<file path="src/rtl/dmem_req_ctrl.sv">
// Data-memory request controller: drives dcache strobes, holds enable until completion, latches load data.
// Optional LL/SC reservation tracking is enabled by defining DMEM_LLSC_EN.
module dmem_req_ctrl #(
    parameter int ADDR_W      = 32,
    parameter int DATA_W      = 32,
    parameter int STALL_CNT_W = 16
) (
    input  logic                   CLK,
    input  logic                   RST,
    input  logic                   req_ren,
    input  logic                   req_wen,
    input  logic                   req_atomic,
    input  logic [ADDR_W-1:0]      req_addr,
    input  logic [DATA_W-1:0]      req_wdata,
    input  logic                   halt,
    input  logic                   pipe_ready,
    input  logic                   dhit,
    input  logic [DATA_W-1:0]      dmemload,
    input  logic                   snoop_valid,
    input  logic [ADDR_W-1:0]      snoop_addr,
    input  logic                   stall_clr,
    output logic                   dmemREN,
    output logic                   dmemWEN,
    output logic                   datomic,
    output logic [ADDR_W-1:0]      dmemaddr,
    output logic [DATA_W-1:0]      dmemstore,
    output logic                   enable,
    output logic [DATA_W-1:0]      load_data,
    output logic [STALL_CNT_W-1:0] stall_count
);

    typedef enum logic {IDLE, HELD} state_t;

    state_t            state, state_nxt;
    logic [DATA_W-1:0] load_reg;
    logic              mem_req;
    logic              sc_fail;
    logic              sc_req;
    logic              stall_inc;

    assign sc_req = req_wen & req_atomic;

`ifdef DMEM_LLSC_EN
    logic              resv_valid;
    logic [ADDR_W-1:0] resv_addr;
    logic              resv_match;
    logic              ll_hit;
    logic              sc_done;
    logic              st_clr;
    logic              snoop_hit;
    logic              snoop_on_ll;

    assign resv_match  = resv_valid && (resv_addr[ADDR_W-1:2] == req_addr[ADDR_W-1:2]);
    assign sc_fail     = sc_req & ~resv_match;
    assign ll_hit      = (state == IDLE) & mem_req & dhit & req_ren & req_atomic;
    assign sc_done     = (state == IDLE) & sc_req & ~halt & (sc_fail | (mem_req & dhit));
    assign st_clr      = (state == IDLE) & mem_req & dhit & req_wen & ~req_atomic & resv_match;
    assign snoop_hit   = snoop_valid && (snoop_addr[ADDR_W-1:2] == resv_addr[ADDR_W-1:2]);
    assign snoop_on_ll = snoop_valid && (snoop_addr[ADDR_W-1:2] == req_addr[ADDR_W-1:2]);

    // A snoop to the same word as a concurrent LL hit leaves the reservation clear.
    always_ff @(posedge CLK or posedge RST) begin
        if (RST) begin
            resv_valid <= 1'b0;
            resv_addr  <= '0;
        end else if (ll_hit) begin
            resv_valid <= ~snoop_on_ll;
            resv_addr  <= req_addr;
        end else if (sc_done | st_clr | snoop_hit) begin
            resv_valid <= 1'b0;
        end
    end
`else
    logic unused_snoop;

    assign sc_fail      = 1'b0;
    assign unused_snoop = snoop_valid ^ (^snoop_addr);
`endif

    assign mem_req   = (req_ren | req_wen) & ~halt & ~sc_fail;
    assign stall_inc = (state == IDLE) & mem_req & ~dhit;

    always_comb begin
        state_nxt = state;
        dmemREN   = 1'b0;
        dmemWEN   = 1'b0;
        datomic   = 1'b0;
        dmemaddr  = req_addr;
        dmemstore = req_wdata;
        enable    = pipe_ready;
        load_data = load_reg;
        case (state)
            IDLE: begin
                dmemREN = req_ren & mem_req;
                dmemWEN = req_wen & mem_req;
                datomic = req_atomic & mem_req;
                enable  = (~mem_req | dhit) & pipe_ready;
                if (mem_req & dhit & req_ren) begin
                    load_data = dmemload;
`ifdef DMEM_LLSC_EN
                end else if (mem_req & dhit & sc_req) begin
                    load_data = {{(DATA_W-1){1'b0}}, 1'b1};
                end else if (sc_fail) begin
                    load_data = '0;
`else
                end else if (mem_req & dhit & sc_req) begin
                    load_data = dmemload;
`endif
                end
                if (mem_req & dhit & ~pipe_ready) begin
                    state_nxt = HELD;
                end
            end
            HELD: begin
                // Access already completed; only wait for the rest of the pipe.
                if (pipe_ready) begin
                    state_nxt = IDLE;
                end
            end
        endcase
    end

    always_ff @(posedge CLK or posedge RST) begin
        if (RST) begin
            state    <= IDLE;
            load_reg <= '0;
        end else begin
            state <= state_nxt;
            if ((state == IDLE) && (state_nxt == HELD)) begin
                load_reg <= load_data;
            end
        end
    end

    always_ff @(posedge CLK or posedge RST) begin
        if (RST) begin
            stall_count <= '0;
        end else if (stall_clr) begin
            stall_count <= '0;
        end else if (stall_inc && (stall_count != {STALL_CNT_W{1'b1}})) begin
            stall_count <= stall_count + 1'b1;
        end
    end

endmodule

</file>
<file path="config.mk">
export PLATFORM = ihp-sg13g2
export DESIGN_NAME = dmem_req_ctrl
export DESIGN_NICKNAME = d
export VERILOG_FILES = /design/src/rtl/dmem_req_ctrl.sv
export SDC_FILE = /design/constraint.sdc
export NUM_CORES = 1
export LEC_CHECK = 0
export BUFFER_PORTS_ARGS = -buffer_cell sg13g2_buf_2
export CAP_MARGIN = 40
export CORE_UTILIZATION = 35
export CTS_BUF_LIST = sg13g2_buf_4 sg13g2_buf_8
export DETAILED_ROUTE_END_ITERATION = 8
export PLACE_DENSITY = 0.79
export SYNTH_ARGS = -nofsm -noshare
export SYNTH_HDL_FRONTEND = slang
export SYNTH_SLANG_ARGS = --single-unit
export TNS_END_PERCENT = 20
</file>
<file path="constraint.sdc">
create_clock -name CLK -period 2.4 [get_ports CLK]
set_input_delay 0.36 -clock CLK [delete_from_list [all_inputs] [get_ports CLK]]
set_output_delay 0.36 -clock CLK [all_outputs]
set_load 0.01 [all_outputs]
</file>
<file path="ihp-sg13g2_excerpts/config.mk">
# Some lines of ihp-sg13g2/config.mk
# The design's config.mk overrides what is set with ?=.
export DONT_USE_CELLS += \
sg13g2_lgcp_1 \
sg13g2_sighold \
sg13g2_slgcp_1 \
sg13g2_dfrbp_2
export CORE_MARGIN ?= 17.5
export PLACE_DENSITY ?= 0.65
export MIN_ROUTING_LAYER    ?= Metal2
export MAX_ROUTING_LAYER    ?= Metal5
</file>
<file path="ihp-sg13g2_excerpts/tech.lef">
# Some lines of ihp-sg13g2/lef/sg13g2_tech.lef
LAYER Metal1
  TYPE ROUTING ;
  DIRECTION HORIZONTAL ;
  PITCH 0.42 ;
  WIDTH 0.16 ;
END Metal1
LAYER Metal2
  TYPE ROUTING ;
  DIRECTION VERTICAL ;
  PITCH 0.48 ;
  WIDTH 0.20 ;
END Metal2
LAYER Metal3
  TYPE ROUTING ;
  DIRECTION HORIZONTAL ;
  PITCH 0.42 ;
  WIDTH 0.20 ;
END Metal3
LAYER Metal4
  TYPE ROUTING ;
  DIRECTION VERTICAL ;
  PITCH 0.48 ;
  WIDTH 0.20 ;
END Metal4
LAYER Metal5
  TYPE ROUTING ;
  DIRECTION HORIZONTAL ;
  PITCH 0.42 ;
  WIDTH 0.20 ;
END Metal5
# Some lines of ihp-sg13g2/lef/sg13g2_stdcell.lef
SITE CoreSite
  CLASS CORE ;
  SIZE 0.48 BY 3.78 ;
END CoreSite
</file>
<file path="ihp-sg13g2_excerpts/setRC.tcl">
# Some lines of ihp-sg13g2/setRC.tcl
# kohm/um and pF/um, for estimates until the routed wires are extracted.
set_layer_rc -layer Metal2 -resistance 2.53519E-03 -capacitance 1.69121E-04
set_layer_rc -layer Metal3 -resistance 1.54329E-03 -capacitance 1.82832E-04
set_layer_rc -layer Metal4 -resistance 6.31424E-04 -capacitance 1.66454E-04
set_layer_rc -layer Metal5 -resistance 6.84051E-04 -capacitance 8.57431E-05
set_wire_rc -signal -resistance 2.07259E-03 -capacitance 1.73072E-04
set_wire_rc -clock -resistance 2.48603E-03 -capacitance 1.44812E-04
</file>
<file path="ihp-sg13g2_excerpts/cells.lib">
/* An excerpt, not the whole library; the values are those that the flow read. It holds, for a
   selection of cell families, the type with the most instances after synthesis. It also covers part
   of the worst setup path after layout. Some of that path's arcs have their delay table, with only
   the index points near the path's slews and loads. Of an arc's conditions, only those that set its
   delay on the path are kept. The other tables are samples, cut to their first index points.
   Everything else is left out. */
/* ihp-sg13g2/lib/sg13g2_stdcell_typ_1p20V_25C.lib */
library (sg13g2_stdcell_typ_1p20V_25C) {
  delay_model : table_lookup;
  capacitive_load_unit (1,pf);
  leakage_power_unit : "1pW";
  time_unit : "1ns";
  voltage_unit : "1V";
  input_threshold_pct_fall : 50;
  input_threshold_pct_rise : 50;
  nom_temperature : 25;
  nom_voltage : 1.2;
  output_threshold_pct_fall : 50;
  output_threshold_pct_rise : 50;
  slew_lower_threshold_pct_fall : 20;
  slew_lower_threshold_pct_rise : 20;
  slew_upper_threshold_pct_fall : 80;
  slew_upper_threshold_pct_rise : 80;
  operating_conditions (sg13g2_stdcell_typ_1p20V_25C) {
    process : 1;
    temperature : 25;
    voltage : 1.2;
  }
  lu_table_template (TIMING_DELAY_7x7ds1) {
    variable_1 : input_net_transition;
    variable_2 : total_output_net_capacitance;
  }
  power_lut_template (passive_POWER_7x1ds1) {
    variable_1 : input_transition_time;
  }
  cell (sg13g2_a21oi_1) {
    area : 9.072;
    cell_leakage_power : 114.477;
    pin (Y) {
      direction : "output";
      function : "!((A1*A2)+B1)";
    }
    pin (A1) {
      direction : "input";
      capacitance : 0.00301392;
    }
    pin (A2) {
      direction : "input";
      capacitance : 0.00304949;
    }
    pin (B1) {
      direction : "input";
      capacitance : 0.00287829;
    }
  }
  cell (sg13g2_buf_1) {
    area : 7.2576;
    cell_leakage_power : 110.317;
    pin (X) {
      direction : "output";
      function : "A";
      timing () {
        related_pin : "A";
        timing_sense : positive_unate;
        timing_type : combinational;
        cell_fall (TIMING_DELAY_7x7ds1) {
          index_1 ("0.174, 0.3294, 0.6408");
          index_2 ("0.039, 0.0648, 0.108");
          values ( \
            "0.198522, 0.256115, 0.352066", \
            "0.229552, 0.287209, 0.383192", \
            "0.27227, 0.32979, 0.425438" \
          );
        }
      }
    }
    pin (A) {
      direction : "input";
      capacitance : 0.00226339;
    }
  }
  cell (sg13g2_buf_2) {
    area : 9.072;
    pin (X) {
      direction : "output";
      function : "A";
      timing () {
        related_pin : "A";
        timing_sense : positive_unate;
        timing_type : combinational;
        cell_fall (TIMING_DELAY_7x7ds1) {
          index_1 ("0.0186, 0.0966");
          index_2 ("0.001, 0.0468, 0.078");
          values ( \
            "0.0610477, 0.122568, 0.157706", \
            "0.0973287, 0.160149, 0.195372" \
          );
        }
      }
    }
    pin (A) {
      direction : "input";
      capacitance : 0.00261926;
    }
  }
  cell (sg13g2_dfrbpq_1) {
    area : 48.9888;
    cell_leakage_power : 510.516;
    pin (Q) {
      direction : "output";
      function : "IQ";
    }
    pin (CLK) {
      direction : "input";
      capacitance : 0.00276968;
      internal_power () {
        rise_power (passive_POWER_7x1ds1) {
          index_1 ("0.0186, 0.0966");
          values ( \
            "0.0110468, 0.0106605" \
          );
        }
      }
    }
    pin (D) {
      direction : "input";
      capacitance : 0.00141962;
    }
    pin (RESET_B) {
      direction : "input";
      capacitance : 0.00508666;
    }
    ff (IQ,IQN) {
      clear : "RESET_B'";
      clocked_on : "CLK";
      next_state : "D";
    }
  }
  cell (sg13g2_mux2_1) {
    area : 18.144;
    cell_leakage_power : 246.339;
    pin (X) {
      direction : "output";
      function : "(!S*A0)+(S*A1)";
      timing () {
        related_pin : "S";
        timing_sense : negative_unate;
        timing_type : combinational;
        when : "(A0 * !A1)";
        cell_rise (TIMING_DELAY_7x7ds1) {
          index_1 ("0.0966, 0.174, 0.3294");
          index_2 ("0.001, 0.0234");
          values ( \
            "0.148863, 0.218209", \
            "0.169573, 0.238893", \
            "0.198968, 0.268352" \
          );
        }
      }
    }
    pin (A0) {
      direction : "input";
      capacitance : 0.00278055;
    }
    pin (A1) {
      direction : "input";
      capacitance : 0.00288461;
    }
    pin (S) {
      direction : "input";
      capacitance : 0.00505031;
    }
  }
  cell (sg13g2_nand3_1) {
    area : 9.072;
    pin (Y) {
      direction : "output";
      function : "!(A*B*C)";
      timing () {
        related_pin : "C";
        timing_sense : negative_unate;
        timing_type : combinational;
        cell_fall (TIMING_DELAY_7x7ds1) {
          index_1 ("0.0966, 0.174");
          index_2 ("0.001, 0.0234, 0.039");
          values ( \
            "0.0828929, 0.223763, 0.317191", \
            "0.099889, 0.250183, 0.344842" \
          );
        }
      }
    }
    pin (A) {
      direction : "input";
      capacitance : 0.00287977;
    }
    pin (B) {
      direction : "input";
      capacitance : 0.00300949;
    }
    pin (C) {
      direction : "input";
      capacitance : 0.00297917;
    }
  }
  cell (sg13g2_nor2_2) {
    area : 10.8864;
    pin (Y) {
      direction : "output";
      function : "!(A+B)";
      timing () {
        related_pin : "A";
        timing_sense : negative_unate;
        timing_type : combinational;
        cell_rise (TIMING_DELAY_7x7ds1) {
          index_1 ("0.0186, 0.0966, 0.174");
          index_2 ("0.001, 0.0234, 0.039, 0.0648");
          values ( \
            "0.0393946, 0.106203, 0.15156, 0.226241", \
            "0.0627281, 0.136898, 0.183051, 0.258155", \
            "0.0745904, 0.16073, 0.209575, 0.286174" \
          );
        }
      }
    }
    pin (A) {
      direction : "input";
      capacitance : 0.00580332;
    }
    pin (B) {
      direction : "input";
      capacitance : 0.00560432;
    }
  }
}
</file>
-- Word-level counts from Yosys, hierarchy flattened
Cells that the tools add are included.
- register bits: 49
- bits in latches: 0
- memory bits (writable): 0
- ROM bits: 0
- bits of input ports: 138
- output and inout port bits: 116
- logic and storage cells: 39
- memories kept: 0
- $add $sub $neg: 1
- multipliers: 0
- divide/modulo/power cells: 0
- magnitude comparators: 0
- eq/ne operators: 1
- shift operators: 0
- muxes and demuxes: 12
- bitwise logic cells: 19
- reduce and logical (&&, ||, !) cells: 3
- operators with widths (operator ; number):
    32-bit two-way mux ; 3
    16-bit two-way mux ; 2
    16-bit by 1-bit adder with 16-bit output, second input constant ; 1
    16-bit != test, second input constant ; 1
    1-bit AND ; 12
    1-bit two-way mux ; 6
    1-bit NOT ; 5
    1-bit logical AND ; 2
    1-bit bitwise OR ; 2
    1-bit case mux with 2 select lines ; 1
    2-bit nonzero test ; 1

-- Longest topological paths before layout
- word-level depth: 7
- gate-level depth with buffers: 6
- gate-level depth less buffers: 4

-- Least setup slack after synthesis
No wires, ideal clock.
- kind: input to output
- start point: in halt
- end point: out load_data[0]
- arrival time: 0.935 ns
- required time: 2.040 ns
- path slack: 1.105 ns
- stages: 5
- buffers on the path: 2
- cells stage by stage: nor2_2 -> nand3_1 -> buf_2 -> buf_4 -> mux2_1
- cells in the longest elaborated chain, start to end: 7
- elaborated cells between the ends (all ways): 8
- those cells by class: 3 x mux; 5 x bitwise
- ends and longest elaborated chain (element ; RTL line ; text):
    from (decl) ; 15 ; input logic halt,
    1-bit NOT (*) ; 80 ; assign mem_req = (req_ren | req_wen) & ~halt & ~sc_fail;
    1-bit AND (*) ; 80 ;
    1-bit AND (*) ; 98, 106 ;
    1-bit AND ; 106 ; end else if (mem_req & dhit & sc_req) begin
    32-bit two-way mux ; 106 ;
    32-bit two-way mux (*) ; 98 ; if (mem_req & dhit & req_ren) begin
    32-bit two-way mux (*) ; 92 ; case (state)
    to (decl) ; 28 ; output logic [DATA_W-1:0] load_data,
Every way passes the cells marked *; elsewhere a longest branch is shown, timed or not.

-- Final worst setup path
- start point: in halt
- end point: out load_data[13]
Same word-level chain as after synthesis.

-- Use of the excerpt's cells after synthesis
- instances and area (library cell ; number ; total area (µm²)):
    mux2_1 ; 70 ; 1270.1
    buf_1 ; 66 ; 479.0
    dfrbpq_1 ; 49 ; 2400.5
    a21oi_1 ; 11 ; 99.8
    nand3_1 ; 8 ; 72.6
    buf_2 ; 3 ; 27.2
    nor2_2 ; 1 ; 10.9
    types not in the excerpt (20) ; 84 ; 881.8
    all cells ; 292 ; 5241.8

-- Slew, load and delay along the final worst setup path
Loads are pin plus wire capacitance. Wire resistance can move a delay away from a plain table lookup.
- kind: input to output
- input arrival: 0.3600 ns
- arc by arc (library cell ; timing arc ; transitions ; input wire delay (ns) ; slew at the input (ns) ; fanout ; load (pF) ; cell delay (ns) ; arrival at the output (ns)):
    buf_2 ; A->X ; fall->fall ; 0.0001 ; 0.0002 ; 3 ; 0.0156 ; 0.0719 ; 0.4320
    nor2_2 ; A->Y ; fall->rise ; 0.0002 ; 0.0353 ; 8 ; 0.0347 ; 0.1457 ; 0.5779
    nand3_1 ; C->Y ; rise->fall ; 0.0004 ; 0.1577 ; 6 ; 0.0310 ; 0.2902 ; 0.8684
    buf_1 ; A->X ; fall->fall ; 0.0002 ; 0.2730 ; 7 ; 0.0430 ; 0.2270 ; 1.0957
    mux2_1 ; S->X ; fall->rise ; 0.0005 ; 0.1396 ; 2 ; 0.0107 ; 0.1905 ; 1.2866
    buf_2 ; A->X ; rise->rise ; 0.0001 ; 0.0592 ; 1 ; 0.0172 ; 0.1004 ; 1.3871
- arrival time: 1.3874 ns
- required time: 2.0400 ns
- path slack: 0.6526 ns

==> summary.txt <==
Outcome
  • Status: completed

Power
  • Total power per unit cell area: 422.3 nW/um2
  • Static leakage: 588.0 nW
  • Max rail drop VDD: 4.768 mV

Floorplanning
  • Site row count: 32
  • Overall die area: 24770 um2
  • Count of pins on the block boundary: 254
  • Starting utilization of the core area: 35.54%
  • Placeable core area: 14750 um2
  • Tapcells: 0
  • Overall die width: 157.4 um
  • Floorplan die height: 157.4 um

Clocking
  • Sink count of the clock tree: 49
  • CTS Buf Count: 9
  • Post-cts resize count: 0
  • Post-CTS Repair Setup Buffers: 0
  • Hold buffer count at CTS: 0
  • Clk pin slew, worst setup/hold paths: 0.05 ns
  • Number of levels in the clock H-tree: 3
  • Clock root cell: sg13g2_buf_4
  • Maximum clock path buffer count: 2
  • Worst skew pair latency: 0.23 ns
  • CTS tree: built

Drt
  • Post-DRT Antenna Nets: 0
  • Wl on Metal2: 5.421 mm
  • Vias per Instance: 6.288
  • Vias after detailed routing: 2182
  • Routed wire length: 10.21 mm
  • Drt first pass iters: 4
  • Metal4 wirelength from detailed routing: 132 um
  • Total Metal3 wirelength after detailed routing: 4.658 mm
  • Routed WL per cell: 29.43 um
  • Remaining routing DRC violations: 0
  • DRT iter0 DRCs: 153

Logic synthesis
  • Post-Syn Instances: 292
  • Share of the synthesized area in the top cell type: 45.79%
  • Library cell with the largest summed area after synthesis: sg13g2_dfrbpq_1
  • Netlist area before placement: 5242 um2
  • Syn avg cell area: 17.95 um2
  • Yosys warnings: 1
  • Count of unique library cells instantiated by Yosys: 27
  • Leading cell types by total area after synthesis: sg13g2_dfrbpq_1 (46%), sg13g2_mux2_1 (24%), sg13g2_buf_1 (9.1%)
  • Net count after synthesis: 430
  • Top FF cell, synth: sg13g2_dfrbpq_1
  • Sequential share of the synthesized area: 45.79%
  • Number of synthesized register bits: 49

Setup path
  • Slowest stage delay, CP: 0.29 ns
  • Cells traversed along the worst timing path: buf_2 > nor2_2 > nand3_1 > buf_1 > mux2_1 > buf_2
  • Critical Path Most Common Cell: sg13g2_buf_2
  • Type of origin of the critical path: input pin
  • Critical Path AT: 1.39 ns
  • CP Buf/Inv Count: 3
  • CP max stage cell: sg13g2_nand3_1
  • Crit. End Element: output port
  • Maximum fanout along the worst path: 8
  • Critical path type: input pin to output port
  • Gate family responsible for the most delay along the worst path: simple AND/OR/NAND/NOR gates
  • Data required time at the worst endpoint: 2.04 ns

Final layout
  • Leading cell types in the layout, fill and taps excluded: sg13g2_buf_2 (94), sg13g2_mux2_1 (70), sg13g2_dfrbpq_1 (49)
  • Number of fill cells: 930
  • Number of flip-flops in the largest register: 32
  • Antenna diode count: 0
  • Most frequent standard cell in the layout excluding fill and tap cells: sg13g2_buf_2
  • Final cell utilization of the core: 39.09%
  • Share of post-route cells with drive strength above 1: 31.70%
  • Number of standard cells in the final layout excluding fillers: 347
  • Net total in the final layout: 480
  • Synthesis-to-layout area growth: 9.969%

GRT
  • Vias in the first global route: 2316
  • Largest net degree at the start of global routing: 9
  • Global route overflow: 0
  • Total GRT Usage: 5.515%
  • First-pass GRT wire length: 15.59 mm
  • Antenna violations before repair: 0

Timing
  • Min Tclk post-route: 1.747 ns
  • Max-slew violation count: 0
  • Worst clock skew on the final layout: 0.004496 ns
  • Maximum achievable frequency: 0.5723 GHz
  • Setup TNS: 0 ns
  • Share of the cycle needed by the critical path after routing: 72.81%
  • Pins over their fanout limit: 0
  • Fin. Hold Viols: 0
  • Max-slew headroom at the worst pin: 82.35%
  • RSZ-0062 raised after global routing: no
  • Count of endpoints failing setup in the final report: 0
  • Worst Max-Slew Pin Slew: 0.4426 ns

Placed design
  • Number of input and output port buffers inserted: 92
  • Final estimated routing congestion in global placement: 0.4624
  • Post-DP HPWL: 8.370 mm
  • Number of placed cells counting well taps: 331

Min path
  • Min-delay worst type: input pin to flip-flop

Flow run
  • Max-Cap Viols: 0
-- cell type report --
type | count | area (um2) | share of cell area, %
sequential | 49 | 2400 | 41.64
multi-input combinational | 160 | 2150 | 37.30
timing repair buffer | 116 | 1012 | 17.56
clock buffer | 9 | 130.6 | 2.266
clock inverter | 7 | 38.10 | 0.6610
inverter | 6 | 32.66 | 0.5666
-- power breakdown --
group | switching, W | internal, W | total (W)
Combinational | 0.000257 | 0.000346 | 0.000603
Sequential | 0.0000724 | 0.00143 | 0.00150
Clock | 0.000183 | 0.000147 | 0.000330
-- worst reg2reg max path, stage by stage (launching register included) --
cell and delay (ns):
sg13g2_dfrbpq_1 0.24, sg13g2_nand4_1 0.41, sg13g2_nor4_2 0.35, sg13g2_buf_1 0.23, sg13g2_nand3_1 0.12, sg13g2_mux2_1 0.15
-- layer usage --
layer	GRT usage (%)	vias up	share of wire, %
Metal1	-	1098	-
Metal2	13.75	1035	53
Metal3	8.696	49	46
Metal4	0.1846	0	1.3
Metal5	0	-	0
-- Yosys cell counts (all sizes together), types with 3 or more instances --
cell    number
nand2        8
mux2        70
nor2b        6
nor4         7
inv          6
a21oi       11
nor2        12
dfrbpq      49
nand3        8
buf         77
o21ai        3
or2          3
and2         6
nand4        7
and4         3
nor3        11
-- cell families after synthesis --
| family | share of synthesized area (%) |
|---|---|
| buffers and inverters | 13.19 |
| and+or+nand+nor | 13.85 |
| muxes | 24.23 |
| DFF | 45.79 |
| AOI/OAI and AO/OA | 2.942 |
-- worst paths after layout --
kind / depth (start not counted) / slack (ns) / startpoint / endpoint
min in group asynchronous: 2 / 0.45 / RST / load_reg[11]
max in group asynchronous: 4 / 1.45 / RST / load_reg[25]
worst min-delay path: 2 / 0.27 / stall_clr / stall_count[10]
worst max-delay path: 6 / 0.65 / halt / load_data[13]
worst max register to register: 5 / 0.79 / stall_count[1] / stall_count[13]
worst min register to register: 1 / 0.32 / load_reg[4] / load_reg[4]
-- metrics by stage --
step / cell area, um2 / total power [W] / hold WS, ns / worst slack (ns)
finish: 5764 / 0.002434 / 0.2709 / 0.6526
global route: 5764 / 0.002553 / 0.2490 / 0.5155
CTS: 5764 / 0.002454 / 0.2627 / 0.6417
detailed placement: 5596 / 0.002123 / 0.3112 / 0.6535
global placement: 5596 / 0.002097 / 0.2913 / 0.6807
floorplan: 5242 / 0.001894 / 0.2775 / 0.9754
Note: power is estimated with default switching activity, not from simulation.
